==> src/rtl/uart_tx_slave.sv <==
// uart_tx_slave: bus-mapped 8N1 UART transmitter with TX FIFO, programmable baud and drain interrupt
`ifndef ADDR_BUS_WIDTH
`define ADDR_BUS_WIDTH 32
`endif
`ifndef DATA_BUS_WIDTH
`define DATA_BUS_WIDTH 32
`endif
`ifndef ZERO_WORD
`define ZERO_WORD {`DATA_BUS_WIDTH{1'b0}}
`endif
module uart_tx_slave #(
  parameter int FIFO_DEPTH = 4,
  parameter logic [15:0] BAUD_DIV_RST = 16'd433
) (
  input  logic clk,
  input  logic rst_n,
  input  logic [`ADDR_BUS_WIDTH-1:0] addr_i,
  input  logic [`DATA_BUS_WIDTH-1:0] data_i,
  input  logic we_i,
  input  logic rd_i,
  output logic [`DATA_BUS_WIDTH-1:0] data_o,
  output logic tx_o,
  output logic irq_o
);
  localparam int DW = `DATA_BUS_WIDTH;
  localparam int PW = $clog2(FIFO_DEPTH);
  localparam int CW = $clog2(FIFO_DEPTH + 1);
  typedef enum logic [1:0] {IDLE, START, DATA, STOP} state_t;
  state_t state, state_d;
  logic [7:0] mem [FIFO_DEPTH];
  logic [PW-1:0] wr_ptr, rd_ptr;
  logic [CW-1:0] count;
  logic overflow, tx_en, irq_en, full, empty, busy, wr_data, push, pop, last, tx_d;
  logic [15:0] baud_div, div_q, div_d, cnt, cnt_d;
  logic [7:0] shift, shift_d;
  logic [2:0] bit_idx, bit_d;
  logic [1:0] sel;
  logic [DW-1:0] rdata;
  logic unused_bits;
  assign unused_bits = ^{addr_i[`ADDR_BUS_WIDTH-1:4], addr_i[1:0], data_i[DW-1:16]};
  assign sel = addr_i[3:2];
  assign full = count == CW'(FIFO_DEPTH);
  assign empty = count == '0;
  assign busy = state != IDLE;
  assign wr_data = we_i && sel == 2'd0;
  assign push = wr_data && !full;
  assign pop = state == IDLE && tx_en && !empty;
  assign last = cnt == div_q;
  assign rdata = sel == 2'd0 ? `ZERO_WORD
               : sel == 2'd1 ? DW'({4'(count), overflow, empty, full, busy})
               : sel == 2'd2 ? DW'(baud_div)
               : DW'({irq_en, tx_en});
  assign data_o = rd_i ? rdata : `ZERO_WORD;
  always_ff @(posedge clk)
    if (push) mem[wr_ptr] <= data_i[7:0];
  // tx_o is registered from the next state so it lines up with the FSM without a cycle of lag
  always_comb begin
    state_d = state;
    shift_d = shift;
    bit_d = bit_idx;
    div_d = div_q;
    cnt_d = (state == IDLE || last) ? '0 : cnt + 16'd1;
    case (state)
      IDLE: if (pop) begin
        state_d = START;
        shift_d = mem[rd_ptr];
        div_d = baud_div;
      end
      START: if (last) begin
        state_d = DATA;
        bit_d = '0;
      end
      DATA: if (last) begin
        shift_d = shift >> 1;
        bit_d = bit_idx + 3'd1;
        if (bit_idx == 3'd7) state_d = STOP;
      end
      default: if (last) state_d = IDLE;
    endcase
    tx_d = state_d == START ? 1'b0 : state_d == DATA ? shift_d[0] : 1'b1;
  end
  always_ff @(posedge clk or negedge rst_n)
    if (!rst_n) begin
      state <= IDLE;
      cnt <= '0;
      shift <= '0;
      bit_idx <= '0;
      div_q <= '0;
      tx_o <= 1'b1;
      irq_o <= 1'b0;
      count <= '0;
      wr_ptr <= '0;
      rd_ptr <= '0;
      overflow <= 1'b0;
      baud_div <= BAUD_DIV_RST;
      tx_en <= 1'b0;
      irq_en <= 1'b0;
    end else begin
      state <= state_d;
      cnt <= cnt_d;
      shift <= shift_d;
      bit_idx <= bit_d;
      div_q <= div_d;
      tx_o <= tx_d;
      irq_o <= irq_en && empty && !busy;
      count <= count + CW'(push) - CW'(pop);
      if (push) wr_ptr <= wr_ptr + PW'(1);
      if (pop) rd_ptr <= rd_ptr + PW'(1);
      if (wr_data && full) overflow <= 1'b1;
      else if (we_i && sel == 2'd1 && data_i[3]) overflow <= 1'b0;
      if (we_i && sel == 2'd2) baud_div <= data_i[15:0];
      if (we_i && sel == 2'd3) {irq_en, tx_en} <= data_i[1:0];
    end
endmodule

==> config.mk <==
export PLATFORM = ihp-sg13g2
export DESIGN_NAME = uart_tx_slave
export DESIGN_NICKNAME = d
export VERILOG_FILES = /design/src/rtl/uart_tx_slave.sv
export SDC_FILE = /design/constraint.sdc
export NUM_CORES = 1
export LEC_CHECK = 0
export BUFFER_PORTS_ARGS = -buffer_cell sg13g2_buf_1
export CAP_MARGIN = 20
export CELL_PAD_IN_SITES_DETAIL_PLACEMENT = 0
export CELL_PAD_IN_SITES_GLOBAL_PLACEMENT = 1
export CORE_ASPECT_RATIO = 0.8
export CORE_UTILIZATION = 50
export DETAILED_ROUTE_END_ITERATION = 8
export HOLD_SLACK_MARGIN = 0.1
export PLACE_DENSITY_LB_ADDON = 0.1
export SLEW_MARGIN = 20
export SYNTH_ARGS = -nofsm -noshare
export SYNTH_HDL_FRONTEND = slang
export SYNTH_SLANG_ARGS = --single-unit
==> constraint.sdc <==
create_clock -name clk -period 3.26 [get_ports clk]
set_input_delay 0 -clock clk [delete_from_list [all_inputs] [get_ports clk]]
set_output_delay 0 -clock clk [all_outputs]
set_load 0.02 [all_outputs]
==> results by group, run 1 <==
Floorplanning
  – Die area: 30000 um2
  – # IOs: 102
  – Core area: 18600 um2
  – N_taps: 0
  – Die width: 189 um
  – Initial Util: 51.3%
  – Die span in y: 158 um
  – # rows: 32

Synth
  – Most frequent cell after synthesis: dfrbpq_1
  – Area contributors post-synth: dfrbpq_1, mux2_1, xor2_1
  – Syn Area/Cell: 20.9 um2
  – Synth Register Bits: 105
  – Synth cell types: 38
  – Synth area leader: dfrbpq_1
  – Cells after synthesis: 456
  – Post-synth top cells: dfrbpq_1, mux2_1, nand2_1
  – Area share of the largest cell type after synthesis: 54.0%
  – Commonest register cell after synthesis: dfrbpq_1
  – Synthesized cell area: 9530 um2
  – Synth warnings: 1
  – Sequential share of the synthesized area: 54.0%

Timing
  – Worst Tran Pin Value: 0.562 ns
  – Max-fanout violation count: 1
  – Pins Over Slew Limit: 0
  – Final setup violation count: 0
  – Clock skew: 0.00873 ns
  – Final setup TNS: 0 ns
  – Unrepaired setup endpoints after global routing: false
  – Tmin final: 1.59 ns
  – Headroom to the max-slew limit: 77.6%
  – Period utilisation layout: 48.7%
  – Fmax: 630 MHz
  – Final hold violations: 0

Critical path
  – Reg-to-reg endpoint: count[1]
  – Req. time, crit path: 3.43 ns
  – Crit Reg-Reg Startpoint: count[0]
  – Critical path class: flip-flop to flip-flop
  – WP data arrival: 1.76 ns
  – CP Cell Sequence: nor3_2, nor4_2, buf_1, nand2b_1, o21ai_1, xor2_1
  – Worst-path fanout max: 8
  – Startpoint types: flip-flop
  – R2R depth: 6
  – Cell at the slowest stage of the critical path: nor4_2
  – Setup crit end kind: flip-flop
  – Reg-to-reg slack, setup: 1.67 ns
  – Slowest stage delay, CP: 0.44 ns

GRT
  – Initial antenna violation count: 0
  – Global route overflow: 0
  – First-pass GRT wire length: 24400 um
  – GRT Resource Usage Total: 7.11%
  – Vias in the first global route: 3674
  – Pin count of the biggest net entering global routing: 17

Placement
  – DP HPWL: 11400 um
  – RD Place Congestion: 0.510
  – Port bufs: 39

Drt
  – WL final: 15100 um
  – Detail Route Antenna Nets: 0
  – Routed length on Metal2: 7550 um
  – Vias: 3288
  – DR DRC count: 0
  – Initial DRC Count: 162
  – Metal4 wire length: 54 um
  – Vias per Instance: 5.82
  – Highest routed layer: Metal4
  – TritonRoute pass-1 iters: 4
  – Metal3 wire length: 7500 um
  – Routed WL per cell: 26.7 um

Clock tree
  – Clk Latency, worst-skew pair: 0.30 ns
  – Htree depth: 4
  – Clk sinks: 105
  – Num CTS Buffers: 17
  – Cts hold-fix bufs: 21
  – Clock tree from TritonCTS: built
  – Maximum buffer depth of the clock tree: 2
  – Clock root buffer: buf_8
  – Post-CTS setup buffers: 0
  – Post_cts resized: 0
  – Clock transition at path regs: 0.03 ns

Flow run
  – Max Cap Viol: 0

Outcome
  – Failing checks: max-fanout violations
  – Status: finished, violations left

Hold path
  – Worst Hold Class: input pin to flip-flop
  – Hold EP: baud_div[8]
  – Hold Startpoint: data_i[8]
  – Hold Path Depth: 3

Finish
  – Ant. Diodes: 0
  – Share of cells above drive strength 1: 7.26%
  – Number of nets in the final layout: 628
  – Synthesis-to-finish area growth: 14.1%

Power
  – Leak pwr: 558 nW
  – Max VDD drop: 0.00464 V
  – Total power per unit cell area: 420 nW/um2
  – Pwr Total: 4.57 mW
## layout by cell type (no fill, tap or decap), types with 16 or more instances in the layout
cell and count:
dfrbpq_1 105, buf_1 65, mux2_1 56, nand2_1 35, tiehi 32, o21ai_1 30, xor2_1 24, inv_1 21
dlygate4sd3_1 21, xnor2_1 16, tielo 16, buf_16 16
## sequential cells by signal, indices dropped and copies added, names as in the netlist
name	flops
shift	8
irq_en	1
tx_o	1
bit_idx	3
mem	32
baud_div	16
wr_ptr	2
rd_ptr	2
irq_o	1
tx_en	1
div_q	16
overflow	1
count	3
state	2
cnt	16
## critical path, delay by kind of cell (launching register included)
kind	cells	cell delay (ns)
flip-flops	1	0.25
AO/OA/AOI/OAI	1	0.11
buffers and inverters	1	0.32
AND/OR/NAND/NOR	3	0.66
XOR/XNOR	1	0.11
## cells by family (layout without fill, tap and decap cells)
family	Yosys count	after routing	share of synthesized area, %
and+or+nand+nor	129	129	12.9
DFF	105	105	54.0
muxes	66	66	14.3
buffers and inverters	62	125	7.08
AOI/OAI and AO/OA	52	52	5.50
xor gates and xnor gates	40	40	6.09
other	2	48	0.152
## metrics by stage
step	hold slack, ns	area, um2	cells	worst slack [ns]	util (%)
after floorplan	0.0814	9860	502	2.08	-
after global routing	0.198	10900	565	1.48	58.5
after CTS	0.187	10900	565	1.64	58.5
after detailed placement	0.147	9740	520	1.66	52.4
after global placement	0.149	9740	520	1.64	52.4
final	0.210	10900	565	1.67	58.5
## final cells by class
cell class	instances	area (um2)
flip-flops and latches	105	5140
multi-input cells	287	3690
fillers	925	7710
tie cells	48	348
clock inverters	7	38.1
inverters	14	76.2
clock buffers	17	749
repair buffers	87	824
## worst max-delay path by stage
stage | end | slack, ns | from
2_1_floorplan | shift[0] | 2.08 | cnt[4]
3_3_place_gp | count[1] | 1.64 | count[0]
3_5_place_dp | count[1] | 1.66 | count[0]
4_1_cts | count[1] | 1.64 | count[0]
5_1_grt | count[1] | 1.48 | count[0]
6_report | count[1] | 1.67 | count[0]
## power breakdown
part | total (mW) | switching [mW] | internal, mW
registers | 2.61 | 0.227 | 2.38
logic | 0.846 | 0.362 | 0.484
clock network | 1.12 | 0.374 | 0.741
## routing by layer
metal,track usage (%),vias to the layer above
Metal1,-,1786
Metal2,16.1,1492
Metal3,12.7,10
Metal5,0,-
Metal4,0,0
Power figures use the tool's default switching activity.
==> run 2: changes to the inputs <==
CORE_UTILIZATION = 46   (was 50)
clock period = 1.6 ns   (was 3.26 ns; I/O delays follow)
==> results by group, run 2 (synthesized netlist as in run 1, its figures left out) <==
Outcome
  – Status: finished, violations left (unchanged)
  – Failing checks: max-fanout violations (unchanged)

Floorplanning
  – Die width: 196 um (was 189 um)
  – Die span in y: 164 um (was 158 um)
  – Die area: 32100 um2 (was 30000 um2)
  – # rows: 33 (was 32)
  – # IOs: 102 (unchanged)
  – Initial Util: 47.6% (was 51.3%)
  – N_taps: 0 (unchanged)
  – Core area: 20000 um2 (was 18600 um2)

Finish
  – Ant. Diodes: 0 (unchanged)
  – Final instance area: 11100 um2 (was 10900 um2)
  – Max reg flops: 32 (unchanged)
  – Number of nets in the final layout: 646 (was 628)
  – Combined flip-flop and latch cell area: 5140 um2 (unchanged)
  – Layout Cells excl Fill: 583 (was 565)
  – Commonest cells after routing, fill and taps aside: dfrbpq_1, buf_1, mux2_1 (unchanged)
  – FILL cells: 1060 (was 925)
  – Share of cells above drive strength 1: 8.58% (was 7.26%)
  – Register name with the most flops: mem (unchanged)
  – Commonest non-fill, non-tap cell in the layout: dfrbpq_1 (unchanged)
  – Core Util, Final: 55.3% (was 58.5%)
  – Synthesis-to-finish area growth: 16.1% (was 14.1%)
  – Multi-input logic area: 3700 um2 (was 3690 um2)

Clock tree
  – Clk Latency, worst-skew pair: 0.30 ns (about the same)
  – Num CTS Buffers: 17 (unchanged)
  – Htree depth: 4 (unchanged)
  – Clock tree from TritonCTS: built (unchanged)
  – Maximum buffer depth of the clock tree: 2 (unchanged)
  – Clock transition at path regs: 0.03 ns (about the same)
  – Clock root buffer: buf_8 (unchanged)
  – Clk sinks: 105 (unchanged)

Drt
  – Metal4 wire length: 103 um (was 54 um)
  – Metal3 wire length: 7950 um (was 7500 um)
  – Vias per Instance: 5.84 (was 5.82)
  – Routed WL per cell: 26.7 um (about the same)
  – TritonRoute pass-1 iters: 4 (unchanged)
  – Vias: 3405 (was 3288)
  – Routed length on Metal2: 7510 um (was 7550 um)
  – Initial DRC Count: 106 (was 162)
  – DR DRC count: 0 (unchanged)
  – Detail Route Antenna Nets: 0 (unchanged)
  – WL final: 15600 um (was 15100 um)

Timing
  – Fmax: 689 MHz (was 630 MHz)
  – Period utilisation layout: 90.7% (was 48.7%)
  – Final hold violations: 0 (unchanged)
  – Final setup TNS: 0 ns (unchanged)
  – Max-fanout violation count: 1 (unchanged)
  – Unrepaired setup endpoints after global routing: false (unchanged)
  – Final setup violation count: 0 (unchanged)
  – Clock skew: 0.00709 ns (was 0.00873 ns)
  – Worst Tran Pin Value: 0.393 ns (was 0.562 ns)
  – Tmin final: 1.45 ns (was 1.59 ns)
  – Pins Over Slew Limit: 0 (unchanged)
  – Headroom to the max-slew limit: 84.3% (was 77.6%)

Critical path
  – Worst-path fanout max: 5 (was 8)
  – Reg-to-reg slack, setup: 0.15 ns (was 1.67 ns)
  – WP data arrival: 1.63 ns (was 1.76 ns)
  – R2R depth: 6 (unchanged)
  – CP Cell Sequence: xor2_1, nor4_2, nand4_1, buf_1, o21ai_1, nand2b_1 (was nor3_2, nor4_2, buf_1, nand2b_1, o21ai_1, xor2_1)
  – Reg-to-reg endpoint: bit_idx[2] (was count[1])
  – Cell at the slowest stage of the critical path: nand4_1 (was nor4_2)
  – Req. time, crit path: 1.77 ns (was 3.43 ns)
  – Crit Reg-Reg Startpoint: cnt[6] (was count[0])
  – Slowest stage delay, CP: 0.39 ns (was 0.44 ns)
  – Setup crit end kind: flip-flop (unchanged)
  – Critical path class: flip-flop to flip-flop (unchanged)
  – Startpoint types: flip-flop (unchanged)

GRT
  – Initial antenna violation count: 0 (unchanged)
  – GRT Resource Usage Total: 6.89% (was 7.11%)
  – First-pass GRT wire length: 24900 um (was 24400 um)
  – Global route overflow: 0 (unchanged)
  – Vias in the first global route: 3711 (was 3674)
  – Pin count of the biggest net entering global routing: 17 (unchanged)

Power
  – Pwr Total: 9.33 mW (was 4.57 mW)
  – Leak pwr: 634 nW (was 558 nW)
  – Total power per unit cell area: 844 nW/um2 (was 420 nW/um2)
  – Max VDD drop: 0.00603 V (was 0.00464 V)

Placement
  – Placed Area: 9880 um2 (was 9740 um2)
  – RD Place Congestion: 0.531 (was 0.510)
  – Inst Count DP: 535 (was 520)
  – DP HPWL: 11800 um (was 11400 um)
  – Port bufs: 39 (unchanged)

Hold path
  – Worst Hold Class: input pin to flip-flop (unchanged)
  – Hold EP: baud_div[8] (unchanged)
  – Hold Path Depth: 3 (unchanged)
  – Hold Startpoint: data_i[8] (unchanged)

Flow run
  – Max Cap Viol: 0 (unchanged)
[run 2: cell types whose count changed in the layout (fill, tap and decap cells not counted)]
cell / previous run / this run
and4_2: 0 / 1
buf_8: 1 / 2
buf_4: 0 / 4
and4_1: 1 / 0
buf_2: 1 / 4
buf_1: 65 / 75
[run 2: power breakdown]
group	internal [mW]	switching (mW)	total, mW
logic	1.02	0.744	1.76
registers	4.85	0.464	5.32
clock network	1.51	0.745	2.25
total	7.38	1.95	9.33
[run 2: worst max path at each step]
stage | startpoint | to | slack (ns) | depth (start not counted)
2_1_floorplan | cnt[4] | shift[0] | 0.42 | 7
4_1_cts | count[1] | mem[2][2] | 0.06 | 5
3_3_place_gp | count[1] | mem[3][2] | 0.12 | 5
5_1_grt | cnt[6] | cnt[14] | 0.04 | 6
3_5_place_dp | count[1] | mem[2][2] | 0.08 | 5
6_report | cnt[6] | bit_idx[2] | 0.15 | 6
[run 2: what timing repair did]
action / in CTS / in global routing
hold buffers: 21 / 0
setup buffers: 0 / 3
setup endpoints to repair: 0 / 27
endpoints found under the hold margin: 58 / 0
resized for setup: 0 / 1
[run 2: final cells by class]
class | instances | share of cell area (%)
Clock buffer | 17 | 6.78
Sequential cell | 105 | 46.5
Tie cell | 48 | 3.15
Timing Repair Buffer | 105 | 9.09
Multi-Input combinational cell | 287 | 33.4
Clock inverter | 7 | 0.345
Inverter | 14 | 0.689
[run 2: metal layers]
metal / global-route usage (%) / up-vias / part of all wire, %
Metal1: - / 1839 / -
Metal2: 15.5 / 1539 / 48
Metal3: 12.4 / 25 / 51
Metal4: 0 / 2 / 0.66
Metal5: 0 / - / 0.077
[run 2: through the flow]
step / setup WS (ns) / hold slack [ns]
after CTS: 0.0601 / 0.200
after global routing: 0.0434 / 0.183
after detailed placement: 0.0772 / 0.149
after global placement: 0.120 / 0.148
after floorplan: 0.424 / 0.0814
final: 0.148 / 0.208
[run 2: critical path, delay by kind of cell (launching register included)]
kind / cells / cell delay, ns
AO/OA/AOI/OAI: 1 / 0.11
buffers and inverters: 1 / 0.19
flip-flops: 1 / 0.23
AND/OR/NAND/NOR: 3 / 0.67
XOR/XNOR: 1 / 0.13
==> run 3: changes to the inputs <==
clock period = 1.35 ns   (was 1.6 ns; I/O delays follow)
==> results by group, run 3 (synthesized netlist as in run 1, its figures left out) <==
Outcome
  – Status: finished, violations left (unchanged)
  – Failing checks: max-fanout violations (unchanged)

Placement
  – DP HPWL: 12200 um (was 11800 um)
  – RD Place Congestion: 0.529 (was 0.531)
  – Port bufs: 39 (unchanged)

Timing
  – Headroom to the max-slew limit: 88.6% (was 84.3%)
  – Worst Tran Pin Value: 0.285 ns (was 0.393 ns)
  – Unrepaired setup endpoints after global routing: false (unchanged)
  – Clock skew: 0.00465 ns (was 0.00709 ns)
  – Fmax: 798 MHz
  – Final setup TNS: 0 ns (unchanged)
  – Period utilisation layout: 92.9%
  – Final setup violation count: 0 (unchanged)
  – Max-fanout violation count: 1 (unchanged)
  – Min Hold Slack: 0.119 ns (was 0.208 ns)
  – Tmin final: 1.25 ns
  – Final hold violations: 0 (unchanged)
  – Pins Over Slew Limit: 0 (unchanged)

Flow run
  – Max Cap Viol: 0 (unchanged)

Critical path
  – Critical path depth: 7 (was 6)
  – Worst-path fanout max: 6 (was 5)
  – CP delay by family, top: buffers and inverters (was simple AND/OR/NAND/NOR gates)
  – Reg-to-reg slack, setup: 0.13 ns (was 0.15 ns)
  – Most frequent CP cell: buf_1
  – Critical path class: input pin to output port (was flip-flop to flip-flop)
  – Slowest stage delay, CP: 0.34 ns (was 0.39 ns)
  – Crit Reg-Reg Startpoint: state[1] (was cnt[6])
  – End point of the critical path: data_o[6] (was bit_idx[2])
  – Startpoint types: input pin (was flip-flop)
  – Reg-to-reg endpoint: shift[5] (was bit_idx[2])
  – WP buf/inv: 4 (was 1)
  – Worst setup path start: addr_i[2] (was cnt[6])
  – CP Cell Sequence: dlygate4sd3_1, buf_1, buf_1, nor2b_1, a22oi_1, nor2b_1, buf_1 (was xor2_1, nor4_2, nand4_1, buf_1, o21ai_1, nand2b_1)
  – Cell at the slowest stage of the critical path: dlygate4sd3_1 (was nand4_1)
  – WP data arrival: 1.25 ns (was 1.63 ns)
  – Setup crit end kind: output port (was flip-flop)
  – Req. time, crit path: 1.35 ns (was 1.77 ns)
  – R2R depth: 6 (unchanged)

Finish
  – Synthesis-to-finish area growth: 17.6% (was 16.1%)
  – Multi-input logic area: 3700 um2 (about the same)
  – Commonest cells after routing, fill and taps aside: dfrbpq_1, buf_1, mux2_1 (unchanged)
  – Ant. Diodes: 0 (unchanged)
  – Combined flip-flop and latch cell area: 5140 um2 (unchanged)
  – Commonest non-fill, non-tap cell in the layout: dfrbpq_1 (unchanged)
  – Number of nets in the final layout: 660 (was 646)
  – Register name with the most flops: mem (unchanged)
  – Share of cells above drive strength 1: 11.1% (was 8.58%)
  – Max reg flops: 32 (unchanged)
  – FILL cells: 1049 (was 1060)

Drt
  – Initial DRC Count: 165 (was 106)
  – Routed WL per cell: 26.9 um (was 26.7 um)
  – Routed length on Metal2: 7870 um (was 7510 um)
  – DR DRC count: 0 (unchanged)
  – Detail Route Antenna Nets: 0 (unchanged)
  – Highest routed layer: Metal4 (was Metal5)
  – Vias: 3426 (was 3405)
  – Vias per Instance: 5.74 (was 5.84)
  – Metal3 wire length: 8130 um (was 7950 um)
  – TritonRoute pass-1 iters: 4 (unchanged)
  – Metal4 wire length: 61 um (was 103 um)
  – WL final: 16100 um (was 15600 um)

Floorplanning
  – Core area: 20000 um2 (unchanged)
  – Die width: 196 um (unchanged)
  – Die span in y: 164 um (unchanged)
  – # IOs: 102 (unchanged)
  – # rows: 33 (unchanged)
  – Initial Util: 47.6% (unchanged)
  – N_taps: 0 (unchanged)
  – Die area: 32100 um2 (unchanged)

GRT
  – Pin count of the biggest net entering global routing: 17 (unchanged)
  – Global route overflow: 0 (unchanged)
  – Initial antenna violation count: 0 (unchanged)
  – First-pass GRT wire length: 25500 um (was 24900 um)
  – Vias in the first global route: 3748 (was 3711)
  – GRT Resource Usage Total: 7.09% (was 6.89%)

Clock tree
  – Clk sinks: 105 (unchanged)
  – Htree depth: 4 (unchanged)
  – Clock root buffer: buf_8 (unchanged)
  – Clock tree from TritonCTS: built (unchanged)
  – Num CTS Buffers: 17 (unchanged)
  – Clk Latency, worst-skew pair: 0.30 ns (about the same)
  – Maximum buffer depth of the clock tree: 2 (unchanged)
  – Clock transition at path regs: 0.03 ns (about the same)

Power
  – Max VDD drop: 0.00626 V (was 0.00603 V)
  – Leak pwr: 623 nW (was 634 nW)
  – Total power per unit cell area: 997 nW/um2 (was 844 nW/um2)

Hold path
  – Worst Hold Class: input pin to async pin (was input pin to flip-flop)
==> run 3: through the flow <==
step	area [um2]	setup slack (ns)	utilization [%]	power, mW	std cells
final	11200	0.0962	56.0	11.2	597
after global routing	11200	0.00778	56.0	11.7	597
after CTS	11200	0.0207	55.8	11.3	593
after detailed placement	10000	0.0434	50.2	8.51	549
after global placement	10000	0.0618	50.2	8.42	549
after floorplan	9860	0.174	-	8.01	502
==> run 3: what timing repair did <==
item                                    in CTS  in global routing
hold buffers                                20                  0
setup buffers                                0                  4
resized for setup                            0                  5
endpoints found under the setup margin       0                 34
endpoints found under the hold margin       55                  0
==> run 3: metal layers <==
layer,global-route usage [%],up-vias
Metal1,-,1859
Metal2,16.3,1536
Metal3,12.5,31
Metal4,0,0
Metal5,0,-
==> run 3: power by group <==
part / switching [mW] / internal [mW] / total (mW)
clock: 0.899 / 1.79 / 2.69
combinational: 0.934 / 1.26 / 2.19
sequential: 0.538 / 5.76 / 6.30
total: 2.37 / 8.80 / 11.2
==> run 3: layout make-up <==
class	count	area share [%]
Multi-Input combinational cell	287	33.1
Clock buffer	17	6.69
Tie cell	48	3.11
Inverter	14	0.680
Timing Repair Buffer	119	10.2
Sequential cell	105	45.9
Clock inverter	7	0.340
==> run 3: worst min path at each step <==
stage | end | slack, ns | start | depth (start not counted)
finish | rd_ptr[1] | 0.12 | rst_n | 1
global route | rd_ptr[1] | 0.13 | rst_n | 1
CTS | rd_ptr[1] | 0.11 | rst_n | 1
detailed placement | baud_div[8] | 0.15 | data_i[8] | 2
global placement | baud_div[8] | 0.14 | data_i[8] | 2
floorplan | baud_div[0] | 0.08 | data_i[0] | 1
